--- config.mk ---
export PLATFORM = ihp-sg13g2
export DESIGN_NAME = debug_send_unit_flat
export DESIGN_NICKNAME = d
export VERILOG_FILES = /design/src/rtl/debug_send_unit_if.sv /design/src/rtl/debug_send_unit.sv /design/src/flat_wrapper.sv
export SDC_FILE = /design/constraint.sdc
export NUM_CORES = 1
export LEC_CHECK = 0
export BUFFER_PORTS_ARGS = -buffer_cell sg13g2_buf_2
export CELL_PAD_IN_SITES_DETAIL_PLACEMENT = 0
export CELL_PAD_IN_SITES_GLOBAL_PLACEMENT = 2
export CORE_MARGIN = 22
export CORE_UTILIZATION = 25
export DETAILED_ROUTE_END_ITERATION = 16
export GPL_ROUTABILITY_DRIVEN = 0
export HOLD_SLACK_MARGIN = 0.06
export PLACE_DENSITY = 0.65
export SLEW_MARGIN = 20
export SYNTH_ARGS = -nofsm -noshare
export SYNTH_HDL_FRONTEND = slang
export SYNTH_SLANG_ARGS = --single-unit
--- constraint.sdc ---
create_clock -name clk -period 2 [get_ports clk]
set_input_delay 0.3 -clock clk [delete_from_list [all_inputs] [get_ports clk]]
set_output_delay 0.3 -clock clk [all_outputs]
set_load 0.05 [all_outputs]
--- src/rtl/debug_send_unit_if.sv ---
// Debug frame serializer bus: controller request, RF/DM read ports, UART tx.
// master = serializer side, slave = controller/memory/UART side.
interface debug_send_unit_if #(
  parameter int NBITS           = 32,
  parameter int REG_ADDR_LENGTH = 5,
  parameter int DM_ADDR_LENGTH  = 5
);
  logic                       send_flag;
  logic [NBITS-1:0]           pc;
  logic [NBITS-1:0]           rf_data;
  logic [NBITS-1:0]           dm_data;
  logic                       tx_done;
  logic [REG_ADDR_LENGTH-1:0] rf_addr;
  logic [DM_ADDR_LENGTH-1:0]  dm_addr;
  logic                       tx_start;
  logic [7:0]                 tx_data;
  logic                       send_done;

  modport master (
    input  send_flag, pc, rf_data, dm_data, tx_done,
    output rf_addr, dm_addr, tx_start, tx_data, send_done
  );

  modport slave (
    output send_flag, pc, rf_data, dm_data, tx_done,
    input  rf_addr, dm_addr, tx_start, tx_data, send_done
  );
endinterface

--- src/rtl/debug_send_unit.sv ---
// Serializes PC, register file and a data-memory window to the UART,
// 4 bytes per word MSB first, then pulses send_done once.
module debug_send_unit #(
  parameter int NBITS           = 32,
  parameter int REG_ADDR_LENGTH = 5,
  parameter int NREGS           = 32,
  parameter int DM_ADDR_LENGTH  = 5,
  parameter int DM_WORDS        = 32
) (
  input  logic clk,
  input  logic reset,
  debug_send_unit_if.master bus
);

  localparam int NWORDS = 1 + NREGS + DM_WORDS;
  localparam int WW0    = $clog2(NWORDS + 1);
  localparam int AW     = (REG_ADDR_LENGTH > DM_ADDR_LENGTH) ?
                          REG_ADDR_LENGTH : DM_ADDR_LENGTH;
  localparam int WW     = (WW0 > AW) ? WW0 : AW;

  typedef enum logic [2:0] {
    S_IDLE,
    S_ADDR,
    S_LOAD,
    S_START,
    S_WAIT,
    S_DONE,
    S_HOLD
  } state_e;

  state_e state_q, state_d;

  logic [WW-1:0]              w_q, w_d;
  logic [1:0]                 byte_cnt_q, byte_cnt_d;
  logic [NBITS-1:0]           shift_q, shift_d;
  logic [REG_ADDR_LENGTH-1:0] rf_addr_q, rf_addr_d;
  logic [DM_ADDR_LENGTH-1:0]  dm_addr_q, dm_addr_d;

  logic last_byte;
  logic last_word;

  assign last_byte = (byte_cnt_q == 2'd3);
  assign last_word = (w_q == WW'(NWORDS - 1));

  always_ff @(posedge clk or negedge reset) begin
    if (!reset) begin
      state_q <= S_IDLE;
    end else begin
      state_q <= state_d;
    end
  end

  always_comb begin
    state_d = state_q;
    unique case (state_q)
      S_IDLE:  if (bus.send_flag) state_d = S_ADDR;
      S_ADDR:  state_d = S_LOAD;
      S_LOAD:  state_d = S_START;
      S_START: state_d = S_WAIT;
      S_WAIT: begin
        if (bus.tx_done) begin
          if (!last_byte)     state_d = S_START;
          else if (last_word) state_d = S_DONE;
          else                state_d = S_ADDR;
        end
      end
      S_DONE:  state_d = S_HOLD;
      S_HOLD:  if (!bus.send_flag) state_d = S_IDLE;
      default: state_d = S_IDLE;
    endcase
  end

  // Address is registered on entry to ADDR so the synchronous
  // RF/DM read returns data during LOAD.
  always_comb begin
    w_d        = w_q;
    byte_cnt_d = byte_cnt_q;
    shift_d    = shift_q;
    rf_addr_d  = rf_addr_q;
    dm_addr_d  = dm_addr_q;
    unique case (state_q)
      S_IDLE: begin
        if (bus.send_flag) begin
          w_d        = '0;
          byte_cnt_d = '0;
        end
      end
      S_LOAD: begin
        if (w_q == '0)
          shift_d = bus.pc;
        else if (w_q <= WW'(NREGS))
          shift_d = bus.rf_data;
        else
          shift_d = bus.dm_data;
      end
      S_WAIT: begin
        if (bus.tx_done) begin
          if (!last_byte) begin
            shift_d    = shift_q << 8;
            byte_cnt_d = byte_cnt_q + 2'd1;
          end else if (!last_word) begin
            w_d        = w_q + WW'(1);
            byte_cnt_d = '0;
          end
        end
      end
      default: ;
    endcase
    if (state_d == S_ADDR && state_q != S_ADDR) begin
      if (w_d != '0 && w_d <= WW'(NREGS))
        rf_addr_d = REG_ADDR_LENGTH'(w_d - WW'(1));
      else if (w_d > WW'(NREGS))
        dm_addr_d = DM_ADDR_LENGTH'(w_d - WW'(NREGS + 1));
    end
  end

  always_ff @(posedge clk or negedge reset) begin
    if (!reset) begin
      w_q        <= '0;
      byte_cnt_q <= '0;
      shift_q    <= '0;
      rf_addr_q  <= '0;
      dm_addr_q  <= '0;
    end else begin
      w_q        <= w_d;
      byte_cnt_q <= byte_cnt_d;
      shift_q    <= shift_d;
      rf_addr_q  <= rf_addr_d;
      dm_addr_q  <= dm_addr_d;
    end
  end

  always_comb begin
    bus.tx_start  = 1'b0;
    bus.send_done = 1'b0;
    unique case (1'b1)
      (state_q == S_START): bus.tx_start  = 1'b1;
      (state_q == S_DONE):  bus.send_done = 1'b1;
      default: ;
    endcase
  end

  assign bus.tx_data = shift_q[NBITS-1 -: 8];
  assign bus.rf_addr = rf_addr_q;
  assign bus.dm_addr = dm_addr_q;

endmodule

--- src/flat_wrapper.sv ---
// flat-port wrapper written by rule: the top's interface ports become plain ports
module debug_send_unit_flat 
#(
  parameter int NBITS           = 32,
  parameter int REG_ADDR_LENGTH = 5,
  parameter int NREGS           = 32,
  parameter int DM_ADDR_LENGTH  = 5,
  parameter int DM_WORDS        = 32
)
  (clk, reset, bus_send_flag, bus_pc, bus_rf_data, bus_dm_data, bus_tx_done, bus_rf_addr, bus_dm_addr, bus_tx_start, bus_tx_data, bus_send_done);
  debug_send_unit_if #(.NBITS(NBITS), .REG_ADDR_LENGTH(REG_ADDR_LENGTH), .DM_ADDR_LENGTH(DM_ADDR_LENGTH)) bus_i ();
  input  logic clk;
  input  logic reset;
  input wire logic [$bits(bus_i.send_flag)-1:0] bus_send_flag;
  input wire logic [$bits(bus_i.pc)-1:0] bus_pc;
  input wire logic [$bits(bus_i.rf_data)-1:0] bus_rf_data;
  input wire logic [$bits(bus_i.dm_data)-1:0] bus_dm_data;
  input wire logic [$bits(bus_i.tx_done)-1:0] bus_tx_done;
  output wire logic [$bits(bus_i.rf_addr)-1:0] bus_rf_addr;
  output wire logic [$bits(bus_i.dm_addr)-1:0] bus_dm_addr;
  output wire logic [$bits(bus_i.tx_start)-1:0] bus_tx_start;
  output wire logic [$bits(bus_i.tx_data)-1:0] bus_tx_data;
  output wire logic [$bits(bus_i.send_done)-1:0] bus_send_done;
  assign bus_i.send_flag = bus_send_flag;
  assign bus_i.pc = bus_pc;
  assign bus_i.rf_data = bus_rf_data;
  assign bus_i.dm_data = bus_dm_data;
  assign bus_i.tx_done = bus_tx_done;
  assign bus_rf_addr = bus_i.rf_addr;
  assign bus_dm_addr = bus_i.dm_addr;
  assign bus_tx_start = bus_i.tx_start;
  assign bus_tx_data = bus_i.tx_data;
  assign bus_send_done = bus_i.send_done;
  debug_send_unit #(.NBITS(NBITS), .REG_ADDR_LENGTH(REG_ADDR_LENGTH), .NREGS(NREGS), .DM_ADDR_LENGTH(DM_ADDR_LENGTH), .DM_WORDS(DM_WORDS)) u_core (.clk(clk), .reset(reset), .bus(bus_i));
endmodule
==> flow_results.org, run 1 <==
** Yosys
- Of the post-synthesis cell area, the dominant cell type holds 0.364.
- Number of instances in the synthesized netlist :: 563
- For this run, the register share of the synthesized area comes to 0.364.
- The largest total area in the synthesized netlist belongs to sg13g2_dfrbpq_1.
- Top FF cell, synth :: sg13g2_dfrbpq_1
- The number of different library cells used by synthesis comes to 32.
- Mapped Area :: 7280 um2
- For this run, the number of Yosys warnings is 1.
- Leading cell type by number of instances after synthesis :: sg13g2_nor2_1
- Most instantiated cells after synthesis :: sg13g2_nor2_1, sg13g2_o21ai_1, sg13g2_dfrbpq_1, sg13g2_nand2_1, sg13g2_buf_1
- Avg Synthesized Cell Area :: 12.9 um2
- Post-synth net total :: 663
- After synthesis, the cell types taking the most area are sg13g2_dfrbpq_1, sg13g2_nor2_1, sg13g2_o21ai_1.
- Flip-flop and latch count after synthesis :: 54

** Die
- The floorplan step defined a die boundary enclosing 46,100 um2.
- Number of rows created at floorplan :: 44
- 120 I/O pins were placed.
- In this run the horizontal extent of the chip is 215 um.
- Measured along the y axis, the die boundary spans 215 um.
- The total area inside the core boundary comes to 28,300 um2.
- Tap cell count :: 0
- Effective utilization at floorplan :: 0.257

** Placed design
- Number of buffer cells added on primary ports :: 119
- Number of placed instances with taps included :: 687
- At the placement stage, the worst setup path has a slack of 376 ps.
- Instance area after placement :: 8270 um2
- After legalization and detailed placement, the total HPWL measured 17,700 um.

** Detailed routing
- Detail-routed net length per standard cell :: 30.6 um
- The first detailed-routing pass ran for 4 iterations.
- Across all layers, the routed design uses 4,369 vias.
- Count of antenna-violating nets left after detailed routing :: 0
- First DRT Iteration DRCs :: 203
- Routed wire length :: 21,300 um
- Vias/cell :: 6.26
- DRC viols :: 0

** STA
- Setup total negative slack :: 0 ps
- In this run the tightest slew margin relative to its limit is 0.842.
- The number of max-fanout violations in the final report came to 0.
- The count of final max-slew check failures was 0.
- Worst path setup slack after routing :: 371 ps
- Counting I/O delays and the setup requirement, the final critical path takes 1630 ps.
- Setup violations remaining at the end of the flow were counted as 0.
- Of the available clock period, the critical path in the final layout requires 0.815.
- For the pin with the worst max-slew slack, the measured transition is 397 ps.
- RSZ-0062 raised after global routing :: false
- The count of final hold-check violations is 0.
- Achievable frequency :: 0.614 GHz
- Worst Clk Skew :: 9.42 ps

** CTS
- CTS placed an instance of sg13g2_buf_8 at the clock tree root.
- Clock buffer depth :: 2
- TritonCTS built the clock tree.
- The clock net in this run drives a total of 54 sinks.
- Number of instances resized during post-cts repair :: 0
- Number of H-tree levels :: 3
- Number of buffers added to fix hold violations after cts :: 0
- Setup repair bufs after CTS :: 0
- Clock slew seen by the registers of the worst setup and hold paths :: 30 ps
- Clock latency reported for the late side of the worst-skew pair :: 190 ps
- Clock tree synthesis inserted a total of 9 buffers.

** Run status
- The run finished with clean final reports.

** Setup path
- Worst R2R End :: u_core.shift_q[15]
- The critical path in this run is classified as register to register.
- Crit Reg-Reg Startpoint :: u_core.w_q[5]
- STA classifies the critical path endpoint as a register.
- Measured in cells, the most critical reg-to-reg path has a length of 9.
- Highest-delay cell along the critical path :: sg13g2_dfrbpq_1
- Of all nets on the critical path, the largest fanout is 8.
- Category of cells accounting for the largest share of critical-path delay :: buffers and inverters
- The signal on the critical path passes through buf_1 -> nor2_1 -> o21ai_1 -> buf_2 -> buf_1 -> nor2_1 -> nor4_1 -> a221oi_1 -> a21oi_1.
- Data on the critical path is required at its endpoint by 2050 ps.
- At the worst endpoint, the arrival time is 1680 ps.
- For this run, the slowest stage of the critical path takes 270 ps.
- Critical path buffer and inverter count :: 3
- Register-to-register setup slack :: 370 ps
- The worst setup path is launched from a register.

** Finish
- For this run, the share of the core covered by cells in the final layout is 0.300.
- Once layout is done, the placed cells without fillers occupy 8490 um2.
- In the final layout, the share of cells above drive strength 1 is 0.206.
- The number of antenna diodes in the final layout is 0.
- Fill count :: 1,997
- Number of standard cells in the layout, taps in and fillers out :: 698
- Layout net count :: 798
- Relative to the synthesized area, the layout overhead comes to 16.7%.

** Global route
- The initial antenna violation count was 0.
- After global routing the overflow that remains totals 0.
- Via count of the first global-routing pass :: 4,449
- Global-route wire length before repair :: 31,200 um
- Entering global routing, the biggest net connects 9 pins.
- All-layer global routing usage :: 0.0610

** Hold path
- Hold Path End :: u_core.shift_q[25]
- Counting instances, the worst hold path has a depth of 2.
- The worst hold path belongs to the class register to register.
- The worst hold path begins at u_core.shift_q[25].

** Flow run
- Number of max-cap violations :: 0

** Power and ir drop
- Leak pwr :: 1.26 uW
- Across the VDD grid, the largest voltage drop is 9.38 mV.
- In this run the power density over the cells is 470 nW/um2.
-- per-stage QoR --
step	hold slack, ps	power, uW
2_1_floorplan	263	2970
3_3_place_gp	281	3400
3_5_place_dp	285	3400
4_1_cts	293	4020
5_1_grt	305	4220
6_report	290	3990
-- layout by cell type (no fill, tap or decap), types with 8 or more instances in the layout --
cell             count
sg13g2_a221oi_1     24
sg13g2_dfrbpq_1     54
sg13g2_buf_8         9
sg13g2_o21ai_1      57
sg13g2_nand3_1      25
sg13g2_inv_1        33
sg13g2_nor2_1      133
sg13g2_buf_2       129
sg13g2_nor4_1       24
sg13g2_and2_1        8
sg13g2_a21oi_1      30
sg13g2_mux2_1        9
sg13g2_buf_1        56
sg13g2_or2_1        10
sg13g2_a21o_1        8
sg13g2_nand2b_1     13
sg13g2_nand2_1      39
sg13g2_nand4_1       9
-- power by group --
group	switching [uW]	internal [uW]	total [uW]
Sequential	165	1970	2140
Clock	277	335	613
Combinational	788	450	1240
-- sequential cells by signal, indices dropped and copies added (netlist names) --
| register | cells |
|---|---|
| u_core.state_q | 3 |
| u_core.byte_cnt_q | 2 |
| u_core.bus.rf_addr | 5 |
| u_core.shift_q | 32 |
| u_core.bus.dm_addr | 5 |
| u_core.w_q | 7 |
-- worst max-delay path by stage --
stage	cells after the start	to	startpoint	slack [ps]
floorplan	9	u_core.bus.dm_addr[0]	bus_tx_done	590
global placement	7	u_core.bus.dm_addr[2]	bus_tx_done	400
detailed placement	9	u_core.shift_q[9]	u_core.w_q[5]	380
CTS	9	u_core.shift_q[17]	u_core.w_q[5]	360
global route	9	u_core.shift_q[9]	u_core.w_q[5]	180
finish	9	u_core.shift_q[15]	u_core.w_q[5]	370
-- metal layers --
metal / wire length, um / share of wire / GRT usage
Metal5: 15 / 0.00070 / 0
Metal4: 485 / 0.023 / 0
Metal3: 9510 / 0.45 / 0.0968
Metal2: 11300 / 0.53 / 0.154
-- logic make-up after synthesis --
family,count (synthesis),synth area share
xor+xnor,2,0.00399
compound gates,123,0.176
flops,54,0.364
buf+inv,94,0.108
mux,9,0.0224
simple gates,281,0.326
-- final cells by class --
class | instances | area [um2] | share of cell area
clock inverters | 2 | 10.9 | 0.00128
clock buffers | 9 | 212 | 0.0250
inverters | 31 | 169 | 0.0199
multi-input cells | 415 | 3850 | 0.453
flip-flops and latches | 54 | 2650 | 0.312
repair buffers | 187 | 1610 | 0.189
-- tightest hold or removal path, delay by kind of cell, from the launching register on --
kind	cells	cell delay, ps
flops	1	180
buf+inv	1	30
compound gates	1	50
(Power assumes the default switching activity.)
==> run 2, diff against run 1 <==
==> constraint.sdc (replaced) <==
create_clock -name clk -period 1.6 [get_ports clk]
set_input_delay 0.24 -clock clk [delete_from_list [all_inputs] [get_ports clk]]
set_output_delay 0.24 -clock clk [all_outputs]
set_load 0.05 [all_outputs]
==> run 2 against run 1 <==
Clock-buffer cell count unchanged. Register-to-register slack got worse by 230 ps. Cell count increased by 1.6%.
==> flow_results.org, run 2 (synthesized netlist as in run 1, its figures left out) <==
** Run status
- Result of the run :: completed (unchanged)

** Global route
- The wire length of the first global-routing pass is 31,900 um (was 31,200 um).
- The maximum number of pins on one net before global-route repair came to 9 (unchanged).
- The via count of the first global-routing pass was 4,547 (was 4,449).
- Initial antenna violation count :: 0 (unchanged)
- The global-route usage over all layers came to 0.0619 (was 0.0610).
- Aggregate global routing overflow :: 0 (unchanged)

** STA
- The transition time of the tightest slew-check pin was 268 ps (was 397 ps).
- The portion of the clock cycle consumed by the worst path in the final layout is 0.912 (was 0.815).
- Worst Clk Skew :: 5.95 ps (was 9.42 ps)
- Pins over their fanout limit :: 0 (unchanged)
- The total of endpoints with negative setup slack in the final report is 0 (unchanged).
- The count of final hold-check violations is 0 (unchanged).
- Relative slew slack :: 0.893 (was 0.842)
- The time the final worst path needs with I/O delays and setup is 1460 ps (was 1630 ps).
- The maximum operating frequency was 0.685 GHz (was 0.614 GHz).
- The final setup TNS came to 0 ps (unchanged).
- RSZ-0062 raised after global routing :: false (unchanged)
- Final-report max-slew violation count :: 0 (unchanged)

** Finish
- Layout net count :: 809 (was 798)
- The total inserted antenna cells was 0 (unchanged).
- Commonest non-fill, non-tap cells in the layout: sg13g2_nor2_1, sg13g2_buf_2, sg13g2_buf_1 (was sg13g2_nor2_1, sg13g2_buf_2, sg13g2_o21ai_1).
- Largest registers ranked by flip-flop count: u_core.shift_q (32), u_core.w_q (7) (unchanged).
- Reg with most FFs :: u_core.shift_q (unchanged)
- The proportion of layout cells with a drive suffix above 1 is 0.213 (was 0.206).
- Number of standard cells in the layout, taps in and fillers out :: 709 (was 698)
- The synthesis-to-finish area growth came to 19.0% (was 16.7%).
- The most common cell after layout, fill and taps aside is sg13g2_nor2_1 (unchanged).
- Largest register FFs :: 32 (unchanged)

** Die
- The starting density of the core is 0.257 (unchanged).
- The chip width was 215 um (unchanged).
- The total die area came to 46,100 um2 (unchanged).
- The core footprint was 28,300 um2 (unchanged).
- The number of top-level pins came to 120 (unchanged).
- The die span in y came to 215 um (unchanged).
- Tap cell count :: 0 (unchanged)
- The floorplan row count is 44 (unchanged).

** CTS
- The insertion delay of the later-clocked pin in the worst-skew pair is 180 ps (was 190 ps).
- The TritonCTS clock tree was built (unchanged).
- Clock sink count :: 54 (unchanged)
- Number of H-tree levels :: 3 (unchanged)
- Clock slew seen by the registers of the worst setup and hold paths :: 30 ps (about the same)
- The maximum root-to-sink buffer count was 2 (unchanged).
- The clock buffer count from CTS came to 9 (unchanged).
- The clock root buffer was sg13g2_buf_8 (unchanged).
- The number of hold buffers added after cts was 0 (unchanged).

** Power and ir drop
- The power per cell area came to 584 nW/um2 (was 470 nW/um2).
- The leakage power was 1.25 uW (was 1.26 uW).
- Peak ir drop on the vdd network :: 3.70 mV (was 9.38 mV)

** Setup path
- Worst-path cell chain :: or4_1 -> nor2_2 -> o21ai_1 -> and3_1 -> a21o_1 -> mux2_1 (was buf_1 -> nor2_1 -> o21ai_1 -> buf_2 -> buf_1 -> nor2_1 -> nor4_1 -> a221oi_1 -> a21oi_1)
- The critical path's largest stage delay was 270 ps (about the same).
- The critical-path maximum fanout was 8 (unchanged).
- Register-to-register setup slack :: 140 ps (was 370 ps)
- Crit Reg-Reg Startpoint :: u_core.w_q[1] (was u_core.w_q[5])
- Highest-delay cell along the critical path :: sg13g2_or4_1 (was sg13g2_dfrbpq_1)
- Worst R2R End :: u_core.bus.dm_addr[0] (was u_core.shift_q[15])
- The category of cells accounting for the largest share of critical-path delay is simple AND/OR/NAND/NOR gates (was buffers and inverters).
- The kind of start point of the critical path is a register (unchanged).
- The data required time of the critical path was 1660 ps (was 2050 ps).
- Data arrival time of the critical path :: 1520 ps (was 1680 ps)
- Type of the worst setup path :: register to register (unchanged)
- Cell depth of the worst flop-to-flop path :: 6 (was 9)
- The type of destination of the critical path is a register (unchanged).
- The number of buffer and inverter stages on the critical path came to 0 (was 3).

** Placed design
- The half-perimeter wire length after placement was 17,700 um (about the same).
- Number of placed instances with taps included :: 697 (was 687)
- The number of buffer cells added on primary ports was 119 (unchanged).

** Detailed routing
- Detail-routed net length per standard cell :: 30.0 um (was 30.6 um)
- The post-route antenna net violation count is 0 (unchanged).
- DRC viols :: 0 (unchanged)
- The number of violations reported at the end of detailed-routing iteration 0 came to 257 (was 203).
- The number of search-and-repair iterations in the first detailed-routing pass was 5 (was 4).
- Routed wire length :: 21,300 um (about the same)
- Vias after detailed routing :: 4,309 (was 4,369)
- The number of vias per cell came to 6.08 (was 6.26).

** Hold path
- Hold Path End :: u_core.shift_q[29] (was u_core.shift_q[25])
- The hold path depth came to 2 (unchanged).
- Min-delay src :: u_core.shift_q[29] (was u_core.shift_q[25])
- Worst min path class :: register to register (unchanged)

** Flow run
- The max-capacitance violation count was 0 (unchanged).
[run 2: layout make-up]
class	instances	area, um2
Clock buffer	9	212
Clock inverter	2	10.9
Fill cell	2013	19700
Inverter	31	169
Multi-Input combinational cell	415	3850
Sequential cell	54	2650
Timing Repair Buffer	198	1780
[run 2: per-layer routing]
metal	share of wire	routed length, um	GRT usage
Metal2	0.53	11300	0.154
Metal3	0.44	9350	0.0976
Metal4	0.030	649	0.00265
Metal5	0	0	0
[run 2: through the flow]
stage / total power (uW) / cell area [um2] / hold slack (ps) / utilization / setup WS [ps]
finish: 5060 / 8660 / 287 / 0.306 / 141
global route: 5370 / 8660 / 303 / 0.306 / 9.81
CTS: 5110 / 8650 / 266 / 0.305 / 78.6
detailed placement: 4330 / 8430 / 281 / 0.297 / 101
global placement: 4330 / 8430 / 281 / 0.297 / 129
floorplan: 3710 / 7280 / 263 / - / 250
[run 2: worst max-delay path by stage]
stage,startpoint,endpoint,slack [ps],depth (start not counted)
2_1_floorplan,bus_tx_done,u_core.bus.dm_addr[0],250,9
3_3_place_gp,u_core.w_q[2],u_core.shift_q[15],130,8
3_5_place_dp,u_core.w_q[2],u_core.shift_q[15],100,8
4_1_cts,u_core.w_q[2],u_core.shift_q[15],80,8
5_1_grt,u_core.w_q[1],u_core.shift_q[15],10,8
6_report,u_core.w_q[1],u_core.bus.dm_addr[0],140,6
[run 2: tightest hold or removal path, cell delays in order (launching register included)]
cell and delay [ps]:
sg13g2_dfrbpq_1 180, sg13g2_inv_1 30, sg13g2_a21oi_1 50
[run 2: report_power, final]
part | switching [uW] | total, uW | internal (uW)
Combinational | 1010 | 1630 | 620
Clock | 350 | 770 | 419
Sequential | 196 | 2660 | 2460
[run 2: repair_timing]
action | in CTS | in global routing
gates resized for setup | 0 | 1
setup endpoints to repair | 0 | 4
setup buffers | 0 | 1
==> run 3, diff against run 2 <==
--- a/config.mk
+++ b/config.mk
@@ -9,11 +9,11 @@
 export CELL_PAD_IN_SITES_DETAIL_PLACEMENT = 0
 export CELL_PAD_IN_SITES_GLOBAL_PLACEMENT = 2
 export CORE_MARGIN = 22
-export CORE_UTILIZATION = 25
+export CORE_UTILIZATION = 33
 export DETAILED_ROUTE_END_ITERATION = 16
 export GPL_ROUTABILITY_DRIVEN = 0
 export HOLD_SLACK_MARGIN = 0.06
-export PLACE_DENSITY = 0.65
+export PLACE_DENSITY = 0.83
 export SLEW_MARGIN = 20
 export SYNTH_ARGS = -nofsm -noshare
 export SYNTH_HDL_FRONTEND = slang
==> run 3 against run 2 <==
Clock power shrank 0.8%. Sequential share of layout area shrank 0.083 points. Routed wire length shrank 7.2%. Sequential power is essentially flat. Critical path depth grew 2. Register-to-register slack lost 50 ps. Clock skew shrank 0.76 ps. Cell area grew 0.27%. Largest cell class unchanged.
==> flow_results.org, run 3 (synthesized netlist as in run 1, its figures left out) <==
** Finish
- Cell area after layout :: 8690 um2 (was 8660 um2)
- The total inserted antenna cells came to 0 (unchanged).
- The proportion of layout cells with a drive suffix above 1 came to 0.207 (was 0.213).
- Commonest non-fill, non-tap cells in the layout: sg13g2_nor2_1, sg13g2_buf_2, sg13g2_buf_1 (unchanged).
- Multi-input gate area in the final layout :: 3850 um2 (unchanged)
- The sequential cell area in the final layout came to 2650 um2 (unchanged).
- The largest register by flop count is u_core.shift_q (unchanged).
- Most common cell after layout, fill and taps aside :: sg13g2_nor2_1 (unchanged)
- Largest register FFs :: 32 (unchanged)
- Syn-to-layout area delta :: 19.4% (was 19.0%)
- Fill count :: 1,457 (was 2,013)
- Layout net count :: 814 (was 809)
- Largest registers ranked by flip-flop count :: u_core.shift_q (32), u_core.w_q (7) (unchanged)

** Detailed routing
- Routed wire length :: 19,700 um (was 21,300 um)
- Metal2 WL :: 10,400 um (was 11,300 um)
- Detail-routed net length per standard cell :: 27.6 um (was 30.0 um)
- Vias/cell :: 6.04 (was 6.08)
- Metal3 WL post-DR :: 8960 um (was 9350 um)
- DRC viols :: 0 (unchanged)
- Detailed-routed wire length on Metal4 :: 401 um (was 649 um)
- The post-route antenna net violation count is 0 (unchanged).
- Detailed-router iteration count before antenna repair :: 4 (was 5)
- The number of violations reported at the end of detailed-routing iteration 0 is 185 (was 257).
- Vias after detailed routing :: 4,316 (was 4,309)

** Setup path
- Number of gates on the worst path with buffers counted :: 8 (was 6)
- The worst-case reg-to-reg path depth was 8 (was 6).
- Worst-path cell chain :: or4_1 -> o21ai_1 -> buf_8 -> buf_1 -> nor2_1 -> nor4_1 -> a221oi_1 -> a21oi_1 (was or4_1 -> nor2_2 -> o21ai_1 -> and3_1 -> a21o_1 -> mux2_1)
- The data required time of the critical path is 1660 ps (about the same).
- The critical-path maximum fanout is 8 (unchanged).
- The type of destination of the critical path is a register (unchanged).
- Sort of element at the start of the critical path :: register (unchanged)
- Delay of the slowest cell on the worst path :: 300 ps (was 270 ps)
- The cell with the largest stage delay on the worst path is sg13g2_or4_1 (unchanged).
- Data arrival time of the critical path :: 1560 ps (was 1520 ps)
- The category of cells accounting for the largest share of critical-path delay is simple AND/OR/NAND/NOR gates (unchanged).
- The category of the most critical setup path is register to register (unchanged).
- Critical path buffer and inverter count :: 2 (was 0)

** STA
- The count of final hold-check violations is 0 (unchanged).
- The worst-case headroom to the max-slew limit was 0.876 (was 0.893).
- The maximum operating frequency is 0.665 GHz (was 0.685 GHz).
- The portion of the clock cycle consumed by the worst path in the final layout is 0.940 (was 0.912).
- The clock skew after layout came to 5.19 ps (was 5.95 ps).
- The total of endpoints with negative setup slack in the final report is 0 (unchanged).
- Setup total negative slack :: 0 ps (unchanged)
- Final-report max-slew violation count :: 0 (unchanged)
- The time the final worst path needs with I/O delays and setup came to 1500 ps (was 1460 ps).
- The transition time of the tightest slew-check pin was 311 ps (was 268 ps).
- The number of max-fanout violations in the final report came to 0 (unchanged).

** CTS
- Number of buffers added to fix hold violations after cts :: 0 (unchanged)
- Clock slew seen by the registers of the worst setup and hold paths :: 30 ps (about the same)
- CTS tree :: built (unchanged)
- Clock buffer depth :: 2 (unchanged)
- Root buf cell :: sg13g2_buf_8 (unchanged)
- The insertion delay of the later-clocked pin in the worst-skew pair came to 180 ps (about the same).
- The clock sink count came to 54 (unchanged).
- The clock buffer count from CTS was 9 (unchanged).
- The depth of the CTS H-tree is 3 (unchanged).

** Global route
- Via count of the first global-routing pass :: 4,601 (was 4,547)
- Initial antenna violation count :: 0 (unchanged)
- Maximum number of pins on one net before global-route repair :: 9 (unchanged)
- Aggregate global routing overflow :: 0 (unchanged)
- The global-route usage over all layers came to 0.0713 (was 0.0619).
- The wire length of the first global-routing pass is 30,200 um (was 31,900 um).

** Die
- The total die area is 37,100 um2 (was 46,100 um2).
- Die Span Y :: 193 um (was 215 um)
- The number of top-level pins came to 120 (unchanged).
- Tap cell count :: 0 (unchanged)
- The starting density of the core is 0.333 (was 0.257).
- Die Wd :: 193 um (was 215 um)
- The floorplan row count came to 39 (was 44).
- The core footprint came to 21,900 um2 (was 28,300 um2).

** Run status
- Result of the run: completed (unchanged).

** Hold path
- The type of the tightest min-delay check is input pin to asynchronous set/reset pin (was register to register).

** Power and ir drop
- The largest voltage drop on the vdd net came to 6.95 mV (was 3.70 mV).
- Power density relative to cell area :: 583 nW/um2 (was 584 nW/um2)
- The leakage power is 0.855 uW (was 1.25 uW).

** Placed design
- Half-perimeter wire length after detailed placement :: 16,200 um (was 17,700 um)
- The placed standard-cell area is 8410 um2 (was 8430 um2).
- Number of buffer cells added on primary ports :: 119 (unchanged)

** Flow run
- The max-capacitance violation count came to 0 (unchanged).
## run 3: per-stage QoR
step | worst slack (ps) | std cells | hold WS (ps) | power [uW] | utilization
global placement | 112 | 698 | 279 | 4290 | 0.384
global route | -7.19 | 714 | 265 | 5350 | 0.397
detailed placement | 58.1 | 698 | 279 | 4320 | 0.384
CTS | 37.1 | 709 | 277 | 5080 | 0.395
finish | 95.2 | 714 | 277 | 5060 | 0.397
floorplan | 250 | 563 | 263 | 3710 | -
## run 3: final timing paths
| check | from | to | slack, ps |
|---|---|---|---|
| worst min register to register | u_core.shift_q[6] | u_core.shift_q[6] | 290 |
| worst min-delay path | reset | u_core.bus.dm_addr[0] | 280 |
| max in group asynchronous | reset | u_core.shift_q[4] | 790 |
| worst max-delay path | u_core.w_q[0] | u_core.shift_q[18] | 100 |
| min in group clk | u_core.shift_q[6] | u_core.shift_q[6] | 290 |
| worst max register to register | u_core.w_q[0] | u_core.shift_q[18] | 100 |
## run 3: per-layer routing
layer / global-route usage / part of all wire
Metal5: 0 / 0
Metal3: 0.115 / 0.45
Metal2: 0.177 / 0.53
Metal4: 0 / 0.020
## run 3: layout make-up
| type | instances | area share |
|---|---|---|
| clock buffer | 9 | 0.0244 |
| inverter | 31 | 0.0194 |
| multi-input combinational | 415 | 0.443 |
| clock inverter | 2 | 0.00125 |
| sequential | 54 | 0.305 |
| timing repair buffer | 203 | 0.207 |
## run 3: what timing repair did
action	in CTS	in global routing
resized for setup	0	2
hold endpoints to repair	0	0
setup buffers	0	5
setup endpoints to repair	0	26
## run 3: where the power goes
group          switching, uW  internal, uW  total [uW]
Clock                    345           418         764
Sequential               199          2460        2660
Combinational            998           637        1640
